File: src/rtl/debug_access_controller.sv
// Debug access sequencer in the CPU clock domain: arbitrates the memory bus at
// instruction boundaries, runs debug reads/writes and halt/resume, pulses ACKX.
module debug_access_controller #(
   parameter int ADDR_W   = 16,
   parameter int DATA_W   = 16,
   parameter int WAIT_MAX = 15
) (
   input  logic              CLK,
   input  logic              RESET,
   input  logic              REQX,
   input  logic [1:0]        CMD,
   input  logic [ADDR_W-1:0] DBG_ADDR,
   input  logic [DATA_W-1:0] DBG_WDATA,
   output logic              ACKX,
   output logic [DATA_W-1:0] DBG_RDATA,
   output logic              DBG_ERR,
   output logic              HALTED,
   output logic              HALT_REQ,
   input  logic              CPU_INSTR_END,
   output logic              CPU_GRANT,
   output logic [ADDR_W-1:0] MEM_ADDR,
   output logic [DATA_W-1:0] MEM_WDATA,
   output logic              MEM_RD,
   output logic              MEM_WR,
   input  logic              MEM_READY,
   input  logic [DATA_W-1:0] MEM_RDATA
);

   localparam int CNT_W = $clog2(WAIT_MAX + 1);
   localparam logic [CNT_W-1:0] CNT_MAX = CNT_W'(WAIT_MAX);

   localparam logic [1:0] CMD_READ   = 2'b00;
   localparam logic [1:0] CMD_WRITE  = 2'b01;
   localparam logic [1:0] CMD_HALT   = 2'b10;
   localparam logic [1:0] CMD_RESUME = 2'b11;

   typedef enum logic [2:0] {IDLE, WAIT_BND, ACCESS, ACK, DONE} state_t;

   state_t           state;
   logic [CNT_W-1:0] wait_cnt;

   always_ff @(posedge CLK or posedge RESET) begin
      if (RESET) begin
         state     <= IDLE;
         wait_cnt  <= '0;
         ACKX      <= 1'b0;
         DBG_RDATA <= '0;
         DBG_ERR   <= 1'b0;
         HALTED    <= 1'b0;
         HALT_REQ  <= 1'b0;
         CPU_GRANT <= 1'b1;
         MEM_ADDR  <= '0;
         MEM_WDATA <= '0;
         MEM_RD    <= 1'b0;
         MEM_WR    <= 1'b0;
      end else begin
         ACKX <= 1'b0;
         case (state)
            IDLE: begin
               CPU_GRANT <= 1'b1;
               MEM_RD    <= 1'b0;
               MEM_WR    <= 1'b0;
               if (REQX) begin
                  case (CMD)
                     CMD_HALT: begin
                        HALTED   <= 1'b1;
                        HALT_REQ <= 1'b1;
                        ACKX     <= 1'b1;
                        state    <= ACK;
                     end
                     CMD_RESUME: begin
                        HALTED   <= 1'b0;
                        HALT_REQ <= 1'b0;
                        ACKX     <= 1'b1;
                        state    <= ACK;
                     end
                     default: begin
                        // An already-halted core is parked, so the bus can be taken at once.
                        if (HALTED) begin
                           MEM_ADDR  <= DBG_ADDR;
                           MEM_WDATA <= DBG_WDATA;
                           MEM_RD    <= (CMD == CMD_READ);
                           MEM_WR    <= (CMD == CMD_WRITE);
                           CPU_GRANT <= 1'b0;
                           wait_cnt  <= '0;
                           state     <= ACCESS;
                        end else begin
                           HALT_REQ <= 1'b1;
                           state    <= WAIT_BND;
                        end
                     end
                  endcase
               end
            end
            WAIT_BND: begin
               if (CPU_INSTR_END) begin
                  MEM_ADDR  <= DBG_ADDR;
                  MEM_WDATA <= DBG_WDATA;
                  MEM_RD    <= (CMD == CMD_READ);
                  MEM_WR    <= (CMD == CMD_WRITE);
                  CPU_GRANT <= 1'b0;
                  wait_cnt  <= '0;
                  state     <= ACCESS;
               end
            end
            ACCESS: begin
               // READY is checked first so a completion on the last wait cycle still succeeds.
               if (MEM_READY) begin
                  if (MEM_RD) DBG_RDATA <= MEM_RDATA;
                  DBG_ERR <= 1'b0;
                  MEM_RD  <= 1'b0;
                  MEM_WR  <= 1'b0;
                  ACKX    <= 1'b1;
                  state   <= ACK;
               end else if (wait_cnt == CNT_MAX) begin
                  if (MEM_RD) DBG_RDATA <= '1;
                  DBG_ERR <= 1'b1;
                  MEM_RD  <= 1'b0;
                  MEM_WR  <= 1'b0;
                  ACKX    <= 1'b1;
                  state   <= ACK;
               end else begin
                  wait_cnt <= wait_cnt + 1'b1;
               end
            end
            ACK: begin
               state <= DONE;
            end
            DONE: begin
               if (!REQX) begin
                  HALT_REQ  <= HALTED;
                  CPU_GRANT <= 1'b1;
                  state     <= IDLE;
               end
            end
            default: state <= IDLE;
         endcase
      end
   end

endmodule

File: config.mk
export PLATFORM = asap7
export DESIGN_NAME = debug_access_controller
export DESIGN_NICKNAME = d
export VERILOG_FILES = /design/src/rtl/debug_access_controller.sv
export SDC_FILE = /design/constraint.sdc
export NUM_CORES = 1
export LEC_CHECK = 0
export BUFFER_PORTS_ARGS = -buffer_cell BUFx2_ASAP7_75t_R
export CORE_MARGIN = 1
export CORE_UTILIZATION = 47
export CORNER = BC
export CTS_CLUSTER_DIAMETER = 8
export DETAILED_ROUTE_END_ITERATION = 7
export PLACE_DENSITY = 0.75
export RECOVER_POWER = 100
export SLEW_MARGIN = 20
export SYNTH_ARGS = -nofsm -noshare
export SYNTH_HDL_FRONTEND = slang
export SYNTH_SLANG_ARGS = --single-unit
File: constraint.sdc
# times in ps, capacitances in fF
create_clock -name CLK -period 270 [get_ports CLK]
set_clock_uncertainty 10 [all_clocks]
set_input_delay 54 -clock CLK [delete_from_list [all_inputs] [get_ports CLK]]
set_output_delay 54 -clock CLK [all_outputs]
set_load 1 [all_outputs]
## Word-level counts from Yosys, hierarchy flattened

Cells that the tools add are included.

| word-level totals | value |
|---|---|
| output and inout bits | 55 |
| input port bits | 55 |
| register bits | 62 |

| cells by class | value |
|---|---|
| muxes and demuxes | 60 |
| add/subtract/negate cells | 1 |
| reductions and logical operators | 18 |
| eq/ne operators | 19 |

Operators with widths:

| cell | count |
|---|---|
| $mux W16 | 12 |
| $pmux W16 S2 | 2 |
| $mux W1 | 24 |
| $mux W4 | 6 |
| $ne A2 B2 Y1 const B | 9 |
| $mux W3 | 5 |
| $pmux W3 S5 | 1 |
| $pmux W4 S3 | 1 |
| $reduce_and A4 Y1 | 3 |
| $pmux W1 S3 | 3 |
| $reduce_and A3 Y1 | 3 |
| $pmux W1 S2 | 4 |
| $reduce_bool A2 Y1 | 4 |
| $reduce_and A7 Y1 | 1 |
| $eq A3 B2 Y1 const B | 2 |
| $reduce_bool A3 Y1 | 2 |
| $reduce_and A5 Y1 | 1 |
| $add A4 B1 Y4 const B | 1 |
| $eq A2 B2 Y1 const B | 2 |
| $eq A4 B4 Y1 const B | 1 |
| $mux W2 | 2 |
| $ne A4 B2 Y1 const B | 1 |
| $eq A3 B1 Y1 const B | 1 |
| $eq A3 B3 Y1 const B | 1 |
| 6 further kinds | 6 |

## Longest topological paths before layout

Gate-level depths: netlist (run 1).

| depth | value |
|---|---|
| depth in word-level cells | 5 |
| gate-level depth with buffers | 8 |

## Worst setup path after synthesis (run 1)

OpenSTA, ideal clock, no wires.

| timing path | value |
|---|---|
| path type | input-to-reg |
| from | input REQX |
| to | register MEM_ADDR[0] |
| arrival time | 201.8 ps |
| stages on the path | 8 |
| library setup time | 14.6 ps |
| data required time | 245.4 ps |
| slack | 43.6 ps |
| cells stage by stage | BUFx2 NAND2x1 OA211x2 OR4x1 BUFx6f BUFx6f NAND2x1 OA21x2 |

| on the way | value |
|---|---|
| word-level cells in the longest chain between the ends | 2 |

RTL lines:

| element | line | RTL |
|---|---|---|
| start, declared | 10 | `input logic REQX,` |
| $ne A2 B2 Y1 (no source line) | -- |  |
| $reduce_and A5 Y1 (no source line) | -- |  |
| end signal, assigned | 52 | `MEM_ADDR <= '0;` |
| end signal, assigned | 80 | `MEM_ADDR <= DBG_ADDR;` |
| end signal, assigned | 97 | `MEM_ADDR <= DBG_ADDR;` |
| end, declared | 21 | `output logic [ADDR_W-1:0] MEM_ADDR,` |

Every way passes these cells.
A chain may end at the register's enable or synchronous reset.

## Final worst setup path (run 1)

| timing path | value |
|---|---|
| from | register state[1] |
| to | register MEM_ADDR[10] |

| on the way | value |
|---|---|
| word-level cells in the longest chain between the ends | 3 |
| elaborated cells between the ends (all ways) | 9 |

RTL lines:

| element | line | RTL |
|---|---|---|
| start, declared | 39 | `state_t state;` |
| start signal, assigned | 44 | `state <= IDLE;` |
| start signal, assigned | 69 | `state <= ACK;` |
| start signal, assigned | 75 | `state <= ACK;` |
| $eq A3 B1 Y1 or $logic_not A3 Y1 (tied branches) | 58 | `case (state)` |
| $ne A2 B2 Y1 (no source line) or $reduce_bool A2 Y1 (tied branches) | -- |  |
| $reduce_and A5 Y1 (no source line) | -- |  |

Parallel ways exist; a longest one is shown, timed or not.

==> summary.md, run 1 <==
| Metric | Value |
|---|---|
| Status | finished, final reports clean |
| Ys flop type | DFFASRHQNx1 |
| Total core area | 91.9 sq um |
| DR iter-0 viols | 83 |
| IO Count | 110 |
| Synth Area per Inst | 0.137 sq um |
| Area grow syn2layout | 29.4% |
| Fin. Hold Viols | 0 |
| Total wire length | 874 um |
| Fin. max-slew vios | 0 |
| Dpl cells | 558 |
| RSZ-0062 raised after global routing | no |
| Final setup TNS | 0 ps |
| Grt ovf | 0 |
| H-tree lvl count | 3 |
| Post-CTS Setup Bufs | 0 |
| Die footprint | 139 sq um |
| Area share of the largest cell type after synthesis | 52.4% |
| Yosys cell types | 23 |
| First-pass GRT wire length | 1.42 mm |
| Initial Util | 48.9% |
| Slew headroom | 35.8% |
| Clock sink count | 62 |
| Post-synth top cells | INVx1, DFFASRHQNx1, OA21x2, NAND2x1, AND3x1 |
| Final setup viols | 0 |
| Top-count cell post-synth | INVx1 |
| Wire per inst | 1.52 um |
| HP Start | DBG_WDATA[10] |
| PD cells | 30200 mW/mm^2 |
| MaxCap Viol Count | 0 |
| Vias in the first global route | 3221 |
| Clock root cell | BUFx2 |
| Final min period | 251 ps |
| Peak supply drop | 0.00951 V |
| Fraction of layout cells with a size suffix above 1 | 36.7% |
| R2R Path Start | state[1] |
| First-pass DRT Iterations | 2 |
| M2 GRT Util | 16.3% |
| Synth Warn # | 1 |
| Vias | 3320 |
| Largest net degree at the start of global routing | 47 |
| Final period util | 93.0% |
| Post-Syn Instances | 327 |
| Lkg Pwr | 29.2 nW |
| Buffers on Ports | 109 |
| FFs w/ async S/R, synth | 100% |
| Startpoint Class | register |
| Rows | 35 |
| Busiest grt layer | M2 |
| Crit. Startpoint | state[1] |
| Routed Antenna Nets | 0 |
| Cell taking the most area after synthesis | DFFASRHQNx1 |
| Min-Delay Path Class | in -> reg |
| M3 global-route usage | 15.0% |
| Reg clk slew, reported paths | 24 ps |
| Max clock buf depth | 2 |
| TritonCTS clock tree | built |
| CTS buffer count | 9 |
| Hold_buf cts | 0 |
| Tot GR Track Use | 7.88% |
| CTS-repair resized insts | 0 |
| Yosys reg bits | 62 |
| Nets | 554 |
| Worst Path Max Fanout | 46 |
| Nature of the critical path endpoint | register |
| Vias per cell | 5.78 |
| R2R Setup Slk | 19 ps |
| Crit path kind | reg -> reg |
| Die Height | 11.8 um |
| Die X | 11.8 um |
| Worst-Margin Slew | 206 ps |
| Final HPWL DP | 674 um |
| Sequential-to-total area share from yosys stat | 52.4% |
| Clock latency on the worst-skew pair | 45 ps |
| ANT cells | 0 |
| Synthesized area | 44.9 sq um |
| CP Data Arrival Time | 273 ps |
| Fmax | 3980 MHz |
| Drt drc | 0 |
| Routing usage on M4 | 2.78% |
| Req. time, crit path | 292 ps |
| Post-Layout Cell Count | 574 |
| RD Place Congestion | 0.522 |
| Area contributors post-synth | DFFASRHQNx1, OA21x2, INVx1 |
[through the flow]
step	utilization (%)	hold WS, ps	instance area, sq um	setup WS, ps	power [W]
after global routing	63.2	7.73	58.1	12.3	0.00182
after CTS	63.4	9.47	58.2	34.7	0.00177
final	63.2	10.7	58.1	18.9	0.00175
after detailed placement	61.6	29.6	56.6	30.3	0.00152
after global placement	61.6	29.2	56.6	32.9	0.00150
after floorplan	-	28.1	47.5	42.0	0.00135
[cell type report]
type | instances | area, sq um
tie cells | 62 | 2.71
flip-flops and latches | 62 | 23.5
inverters | 84 | 3.67
multi-input cells | 164 | 16.0
well taps | 70 | 2.04
clock buffers | 14 | 1.49
repair buffers | 116 | 8.54
fillers | 542 | 33.8
clock inverters | 2 | 0.146
[power by group]
part	total (W)	switching [W]	leakage [nW]	internal [W]
sequential	0.000651	0.000107	7.53	0.000544
clock	0.000253	0.000125	1.22	0.000127
combinational	0.000851	0.000402	20.5	0.000449
[kinds of logic (layout without fill, tap and decap cells)]
logic type / count (synthesis) / in the layout / synth area share (%)
other: 1 / 62 / 0.0975
flip-flops: 62 / 62 / 52.4
buffers and inverters: 100 / 216 / 12.0
AND/OR/NAND/NOR: 83 / 83 / 16.5
AO/OA/AOI/OAI: 81 / 81 / 19.1
[placed cells by master, fill, tap and decap left out, types with 2 or more instances in the layout]
master	count
AOI21x1	17
DFFASRHQNx1	62
BUFx8	3
OR3x1	3
OA21x2	38
OAI21x1	3
BUFx2	124
AO21x1	16
NAND2x1	36
AND2x2	6
AND3x1	26
OA211x2	5
INVx3	2
TIEHIx1	62
NOR2x1	5
AND4x1	2
OR2x2	2
INVx1	84
[worst paths after layout]
check	to	cells past startpoint
setup / recovery	MEM_ADDR[10]	7
hold / removal	MEM_WDATA[10]	2
setup reg to reg	MEM_ADDR[10]	7
hold reg to reg	DBG_RDATA[1]	1
max in group asynchronous	DBG_RDATA[1]	3
min in group asynchronous	DBG_RDATA[7]	2
[registers in the layout, summed over array words and instances, names as in the netlist]
name / flops
HALTED: 1
DBG_ERR: 1
DBG_RDATA: 16
MEM_WR: 1
MEM_ADDR: 16
MEM_RD: 1
state: 3
CPU_GRANT: 1
wait_cnt: 4
HALT_REQ: 1
ACKX: 1
MEM_WDATA: 16
[worst max-delay path: stages (launching register included)]
cell         delay (ps)
DFFASRHQNx1          52
BUFx2                24
AND2x2               22
AND3x1               14
OR4x2                35
BUFx6f               23
NAND2x1              19
OA21x2               18
[routing by layer]
metal | routed length (um) | vias up | share of wire (%)
M1 | - | 1291 | -
M2 | 298 | 1724 | 34
M3 | 402 | 220 | 46
M4 | 89 | 83 | 10
M5 | 84 | 2 | 9.6
M6 | 0 | 0 | 0
M7 | 0 | - | 0
Note: power is estimated with default switching activity, not from simulation.
==> run 2: changes to the inputs <==
--- a/config.mk
+++ b/config.mk
@@ -5,13 +5,14 @@
 export SDC_FILE = /design/constraint.sdc
 export NUM_CORES = 1
 export LEC_CHECK = 0
+export ABC_AREA = 1
 export BUFFER_PORTS_ARGS = -buffer_cell BUFx2_ASAP7_75t_R
 export CORE_MARGIN = 1
 export CORE_UTILIZATION = 47
 export CORNER = BC
 export CTS_CLUSTER_DIAMETER = 8
 export DETAILED_ROUTE_END_ITERATION = 7
-export PLACE_DENSITY = 0.75
+export PLACE_DENSITY = 0.74
 export RECOVER_POWER = 100
 export SLEW_MARGIN = 20
 export SYNTH_ARGS = -nofsm -noshare
==> run 2 against run 1 <==
First-iteration DRC count is 2.4% lower. Setup slack gained 0.50 ps. Sequential power rose by 11%. Register-to-register slack is essentially flat. Critical endpoint is now MEM_WDATA[1]. Synthesized area increased by 12%. Non-clock buffer count up 5. Clock power down 4%.
==> summary.md, run 2 <==
| Metric | Value |
|---|---|
| Status | finished, final reports clean (unchanged) |
| Worst-Margin Slew | 113 ps (was 206 ps) |
| PD cells | 29800 mW/mm^2 (was 30200 mW/mm^2) |
| Most common library cell in the layout ignoring fill and taps | BUFx2 (unchanged) |
| Total wire length | 933 um (was 874 um) |
| Sequential-to-total area share from yosys stat | 46.7% (was 52.4%) |
| ANT cells | 0 (unchanged) |
| Final setup TNS | 0 ps (unchanged) |
| Grt ovf | 0 (unchanged) |
| Post-synth top cells | INVx1, DFFASRHQNx1, OAI21x1, NAND2x2, NAND2x1 (was INVx1, DFFASRHQNx1, OA21x2, NAND2x1, AND3x1) |
| Area grow syn2layout | 24.7% (was 29.4%) |
| Hold depth | 3 (was 2) |
| First-pass DRT Iterations | 3 (was 2) |
| Vias in the first global route | 3413 (was 3221) |
| Post-Syn Instances | 348 (was 327) |
| Fraction of layout cells with a size suffix above 1 | 30.7% (was 36.7%) |
| Crit path kind | reg -> reg (unchanged) |
| Synthesized area | 50.3 sq um (was 44.9 sq um) |
| Drt drc | 0 (unchanged) |
| Die X | 12.3 um (was 11.8 um) |
| Initial Util | 47.5% (was 48.9%) |
| Clock sink count | 62 (unchanged) |
| RSZ-0062 raised after global routing | no (unchanged) |
| Synth Warn # | 1 (unchanged) |
| Die Height | 12.3 um (was 11.8 um) |
| CTS-repair resized insts | 0 (unchanged) |
| FFs w/ async S/R, synth | 100% (unchanged) |
| Area contributors post-synth | DFFASRHQNx1, OAI21x1, NAND2x2 (was DFFASRHQNx1, OA21x2, INVx1) |
| Post-layout util | 59.3% (was 63.2%) |
| Min-Delay Path Class | in -> reg (unchanged) |
| M2 WL | 353 um (was 298 um) |
| Reg area | 23.5 sq um (unchanged) |
| Final setup viols | 0 (unchanged) |
| Biggest regs | DBG_RDATA: 16 flops, MEM_ADDR: 16 flops, MEM_WDATA: 16 flops (unchanged) |
| CTS buffer count | 9 (unchanged) |
| RD Place Congestion | 0.554 (was 0.522) |
| Fin. max-slew vios | 0 (unchanged) |
| Worst Reg-to-Reg Cells | 8 (was 7) |
| IO Count | 110 (unchanged) |
| Startpoint Class | register (unchanged) |
| Die footprint | 152 sq um (was 139 sq um) |
| # fillers | 607 (was 542) |
| Vias | 3461 (was 3320) |
| Post-Layout Cell Count | 607 (was 574) |
| H-tree lvl count | 3 (unchanged) |
| Dpl cells | 591 (was 558) |
| Nature of the critical path endpoint | register (unchanged) |
| Fin. Hold Viols | 0 (unchanged) |
| Area share of the largest cell type after synthesis | 46.7% (was 52.4%) |
| Worst Path Max Fanout | 12 (was 46) |
| CP Data Arrival Time | 272 ps (was 273 ps) |
| Routed wl M4 | 93 um (was 89 um) |
| Synth Area per Inst | 0.145 sq um (was 0.137 sq um) |
| Largest net degree at the start of global routing | 36 (was 47) |
| Nets | 581 (was 554) |
| Tot GR Track Use | 7.72% (was 7.88%) |
| MaxCap Viol Count | 0 (unchanged) |
| Worst setup path end | MEM_WDATA[1] (was MEM_ADDR[10]) |
| Cell taking the most area after synthesis | DFFASRHQNx1 (unchanged) |
| Lkg Pwr | 30.3 nW (was 29.2 nW) |
| Top delay family on crit path | simple AND/OR/NAND/NOR gates (unchanged) |
| M3 wire length | 439 um (was 402 um) |
| First-pass GRT wire length | 1.52 mm (was 1.42 mm) |
| Yosys cell types | 27 (was 23) |
| Top-count cell post-synth | INVx1 (unchanged) |
| CP max stage delay | 66 ps (was 52 ps) |
| Most frequent cells in the layout | BUFx2, INVx1, DFFASRHQNx1, TIEHIx1, OAI21x1 (was BUFx2, INVx1, DFFASRHQNx1, TIEHIx1, OA21x2) |
| Cell type of the slowest stage on the worst timing path | DFFASRHQNx1 (unchanged) |
| Fmax | 3990 MHz (was 3980 MHz) |
| Final period util | 92.8% (was 93.0%) |
| Clock root cell | BUFx2 (unchanged) |
| R2R Path Start | state[1] (unchanged) |
| HP Start | DBG_WDATA[5] (was DBG_WDATA[10]) |
| DR iter-0 viols | 81 (was 83) |
| Peak supply drop | 0.00969 V (was 0.00951 V) |
| Hold_buf cts | 0 (unchanged) |
| Wire per inst | 1.54 um (was 1.52 um) |
| R2R Path End | MEM_WDATA[1] (was MEM_ADDR[10]) |
| TritonCTS clock tree | built (unchanged) |
| Routed Antenna Nets | 0 (unchanged) |
| Crit. Startpoint | state[1] (unchanged) |
| Req. time, crit path | 292 ps (about the same) |
| Max clock buf depth | 2 (unchanged) |
| R2R Setup Slk | 19 ps (about the same) |
| Ys flop type | DFFASRHQNx1 (unchanged) |
| Buffers on Ports | 109 (unchanged) |
| Slew headroom | 64.6% (was 35.8%) |
| Reg clk slew, reported paths | 24 ps (about the same) |
| Buf/Inv on CP | 2 (unchanged) |
| Total core area | 106 sq um (was 91.9 sq um) |
| Rows | 38 (was 35) |
| Clock latency on the worst-skew pair | 45 ps (about the same) |
| Top routing layer in use | M5 |
| Yosys reg bits | 62 (unchanged) |
| Critical path depth in cells | 8 (was 7) |
| Cells along the critical path | NAND2x1 > NOR2x2 > INVx2 > OAI21x1 > NOR2x2 > BUFx3 > NAND2x2 > OAI21x1 (was BUFx2 > AND2x2 > AND3x1 > OR4x2 > BUFx6f > NAND2x1 > OA21x2) |
| Post-CTS Setup Bufs | 0 (unchanged) |
| Vias per cell | 5.70 (was 5.78) |
| Final HPWL DP | 752 um (was 674 um) |
| Final min period | 251 ps (about the same) |
| Multi-input logic area | 19.6 sq um (was 16.0 sq um) |
==> run 2: cell types whose count changed after synthesis, sizes merged, moves of 3 or more <==
cell,change
AND3,-21
NAND2,+18
NOR3,+3
OA211,-4
OA21,-34
AND4,+15
NOR2,+10
OAI21,+42
AND2,-3
AOI21,+3
INV,+6
OR3,-3
AO21,-10
NAND3,+4
==> run 2: worst min-delay path, cell delays in order <==
cell and delay (ps):
BUFx2 11, NAND2x1 8, OAI21x1 6
==> run 2: layout make-up <==
class / count / area share [%]
multi-input cells: 180 / 31.2
clock inverters: 2 / 0.256
well taps: 76 / 3.53
tie cells: 62 / 4.32
flip-flops and latches: 62 / 37.5
inverters: 90 / 6.32
clock buffers: 14 / 2.28
repair buffers: 121 / 14.7
==> run 2: how the worst min path moves through the flow <==
stage / endpoint / slack, ps
after floorplan: MEM_ADDR[0] / 27
after global placement: MEM_ADDR[2] / 28
after detailed placement: MEM_WDATA[10] / 28
after CTS: MEM_WDATA[1] / 6
after global routing: MEM_WDATA[5] / 5
final: MEM_WDATA[5] / 9
==> run 2: stage by stage <==
step | hold WS (ps) | worst slack [ps] | instance area [sq um] | power (W)
2_1_floorplan | 26.8 | 42.0 | 53.0 | 0.00145
3_3_place_gp | 27.7 | 35.7 | 62.5 | 0.00168
3_5_place_dp | 28.1 | 32.7 | 62.5 | 0.00169
4_1_cts | 5.96 | 29.7 | 64.1 | 0.00193
5_1_grt | 5.45 | 12.3 | 62.7 | 0.00195
6_report | 9.24 | 19.4 | 62.7 | 0.00187
==> run 2: cell families (layout without fill, tap and decap cells) <==
kind of cell / Yosys count / count (layout) / synth area share [%]
AO/OA/AOI/OAI: 77 / 77 / 17.6
buffers and inverters: 105 / 227 / 12.0
flip-flops: 62 / 62 / 46.7
other: 1 / 62 / 0.0869
AND/OR/NAND/NOR: 103 / 103 / 23.5
==> run 2: routing by layer <==
layer  vias up  track usage (%)
M3         191             14.8
M2        1847             17.4
M7           -                0
M1        1363                -
M4          60             2.91
M6           0                0
M5           0             3.15
==> run 2: power breakdown <==
group          internal, W  total, W  switching [W]
Clock             0.000119  0.000244       0.000125
Sequential        0.000587  0.000725       0.000138
Combinational     0.000390  0.000901       0.000512
Total              0.00110   0.00187       0.000775
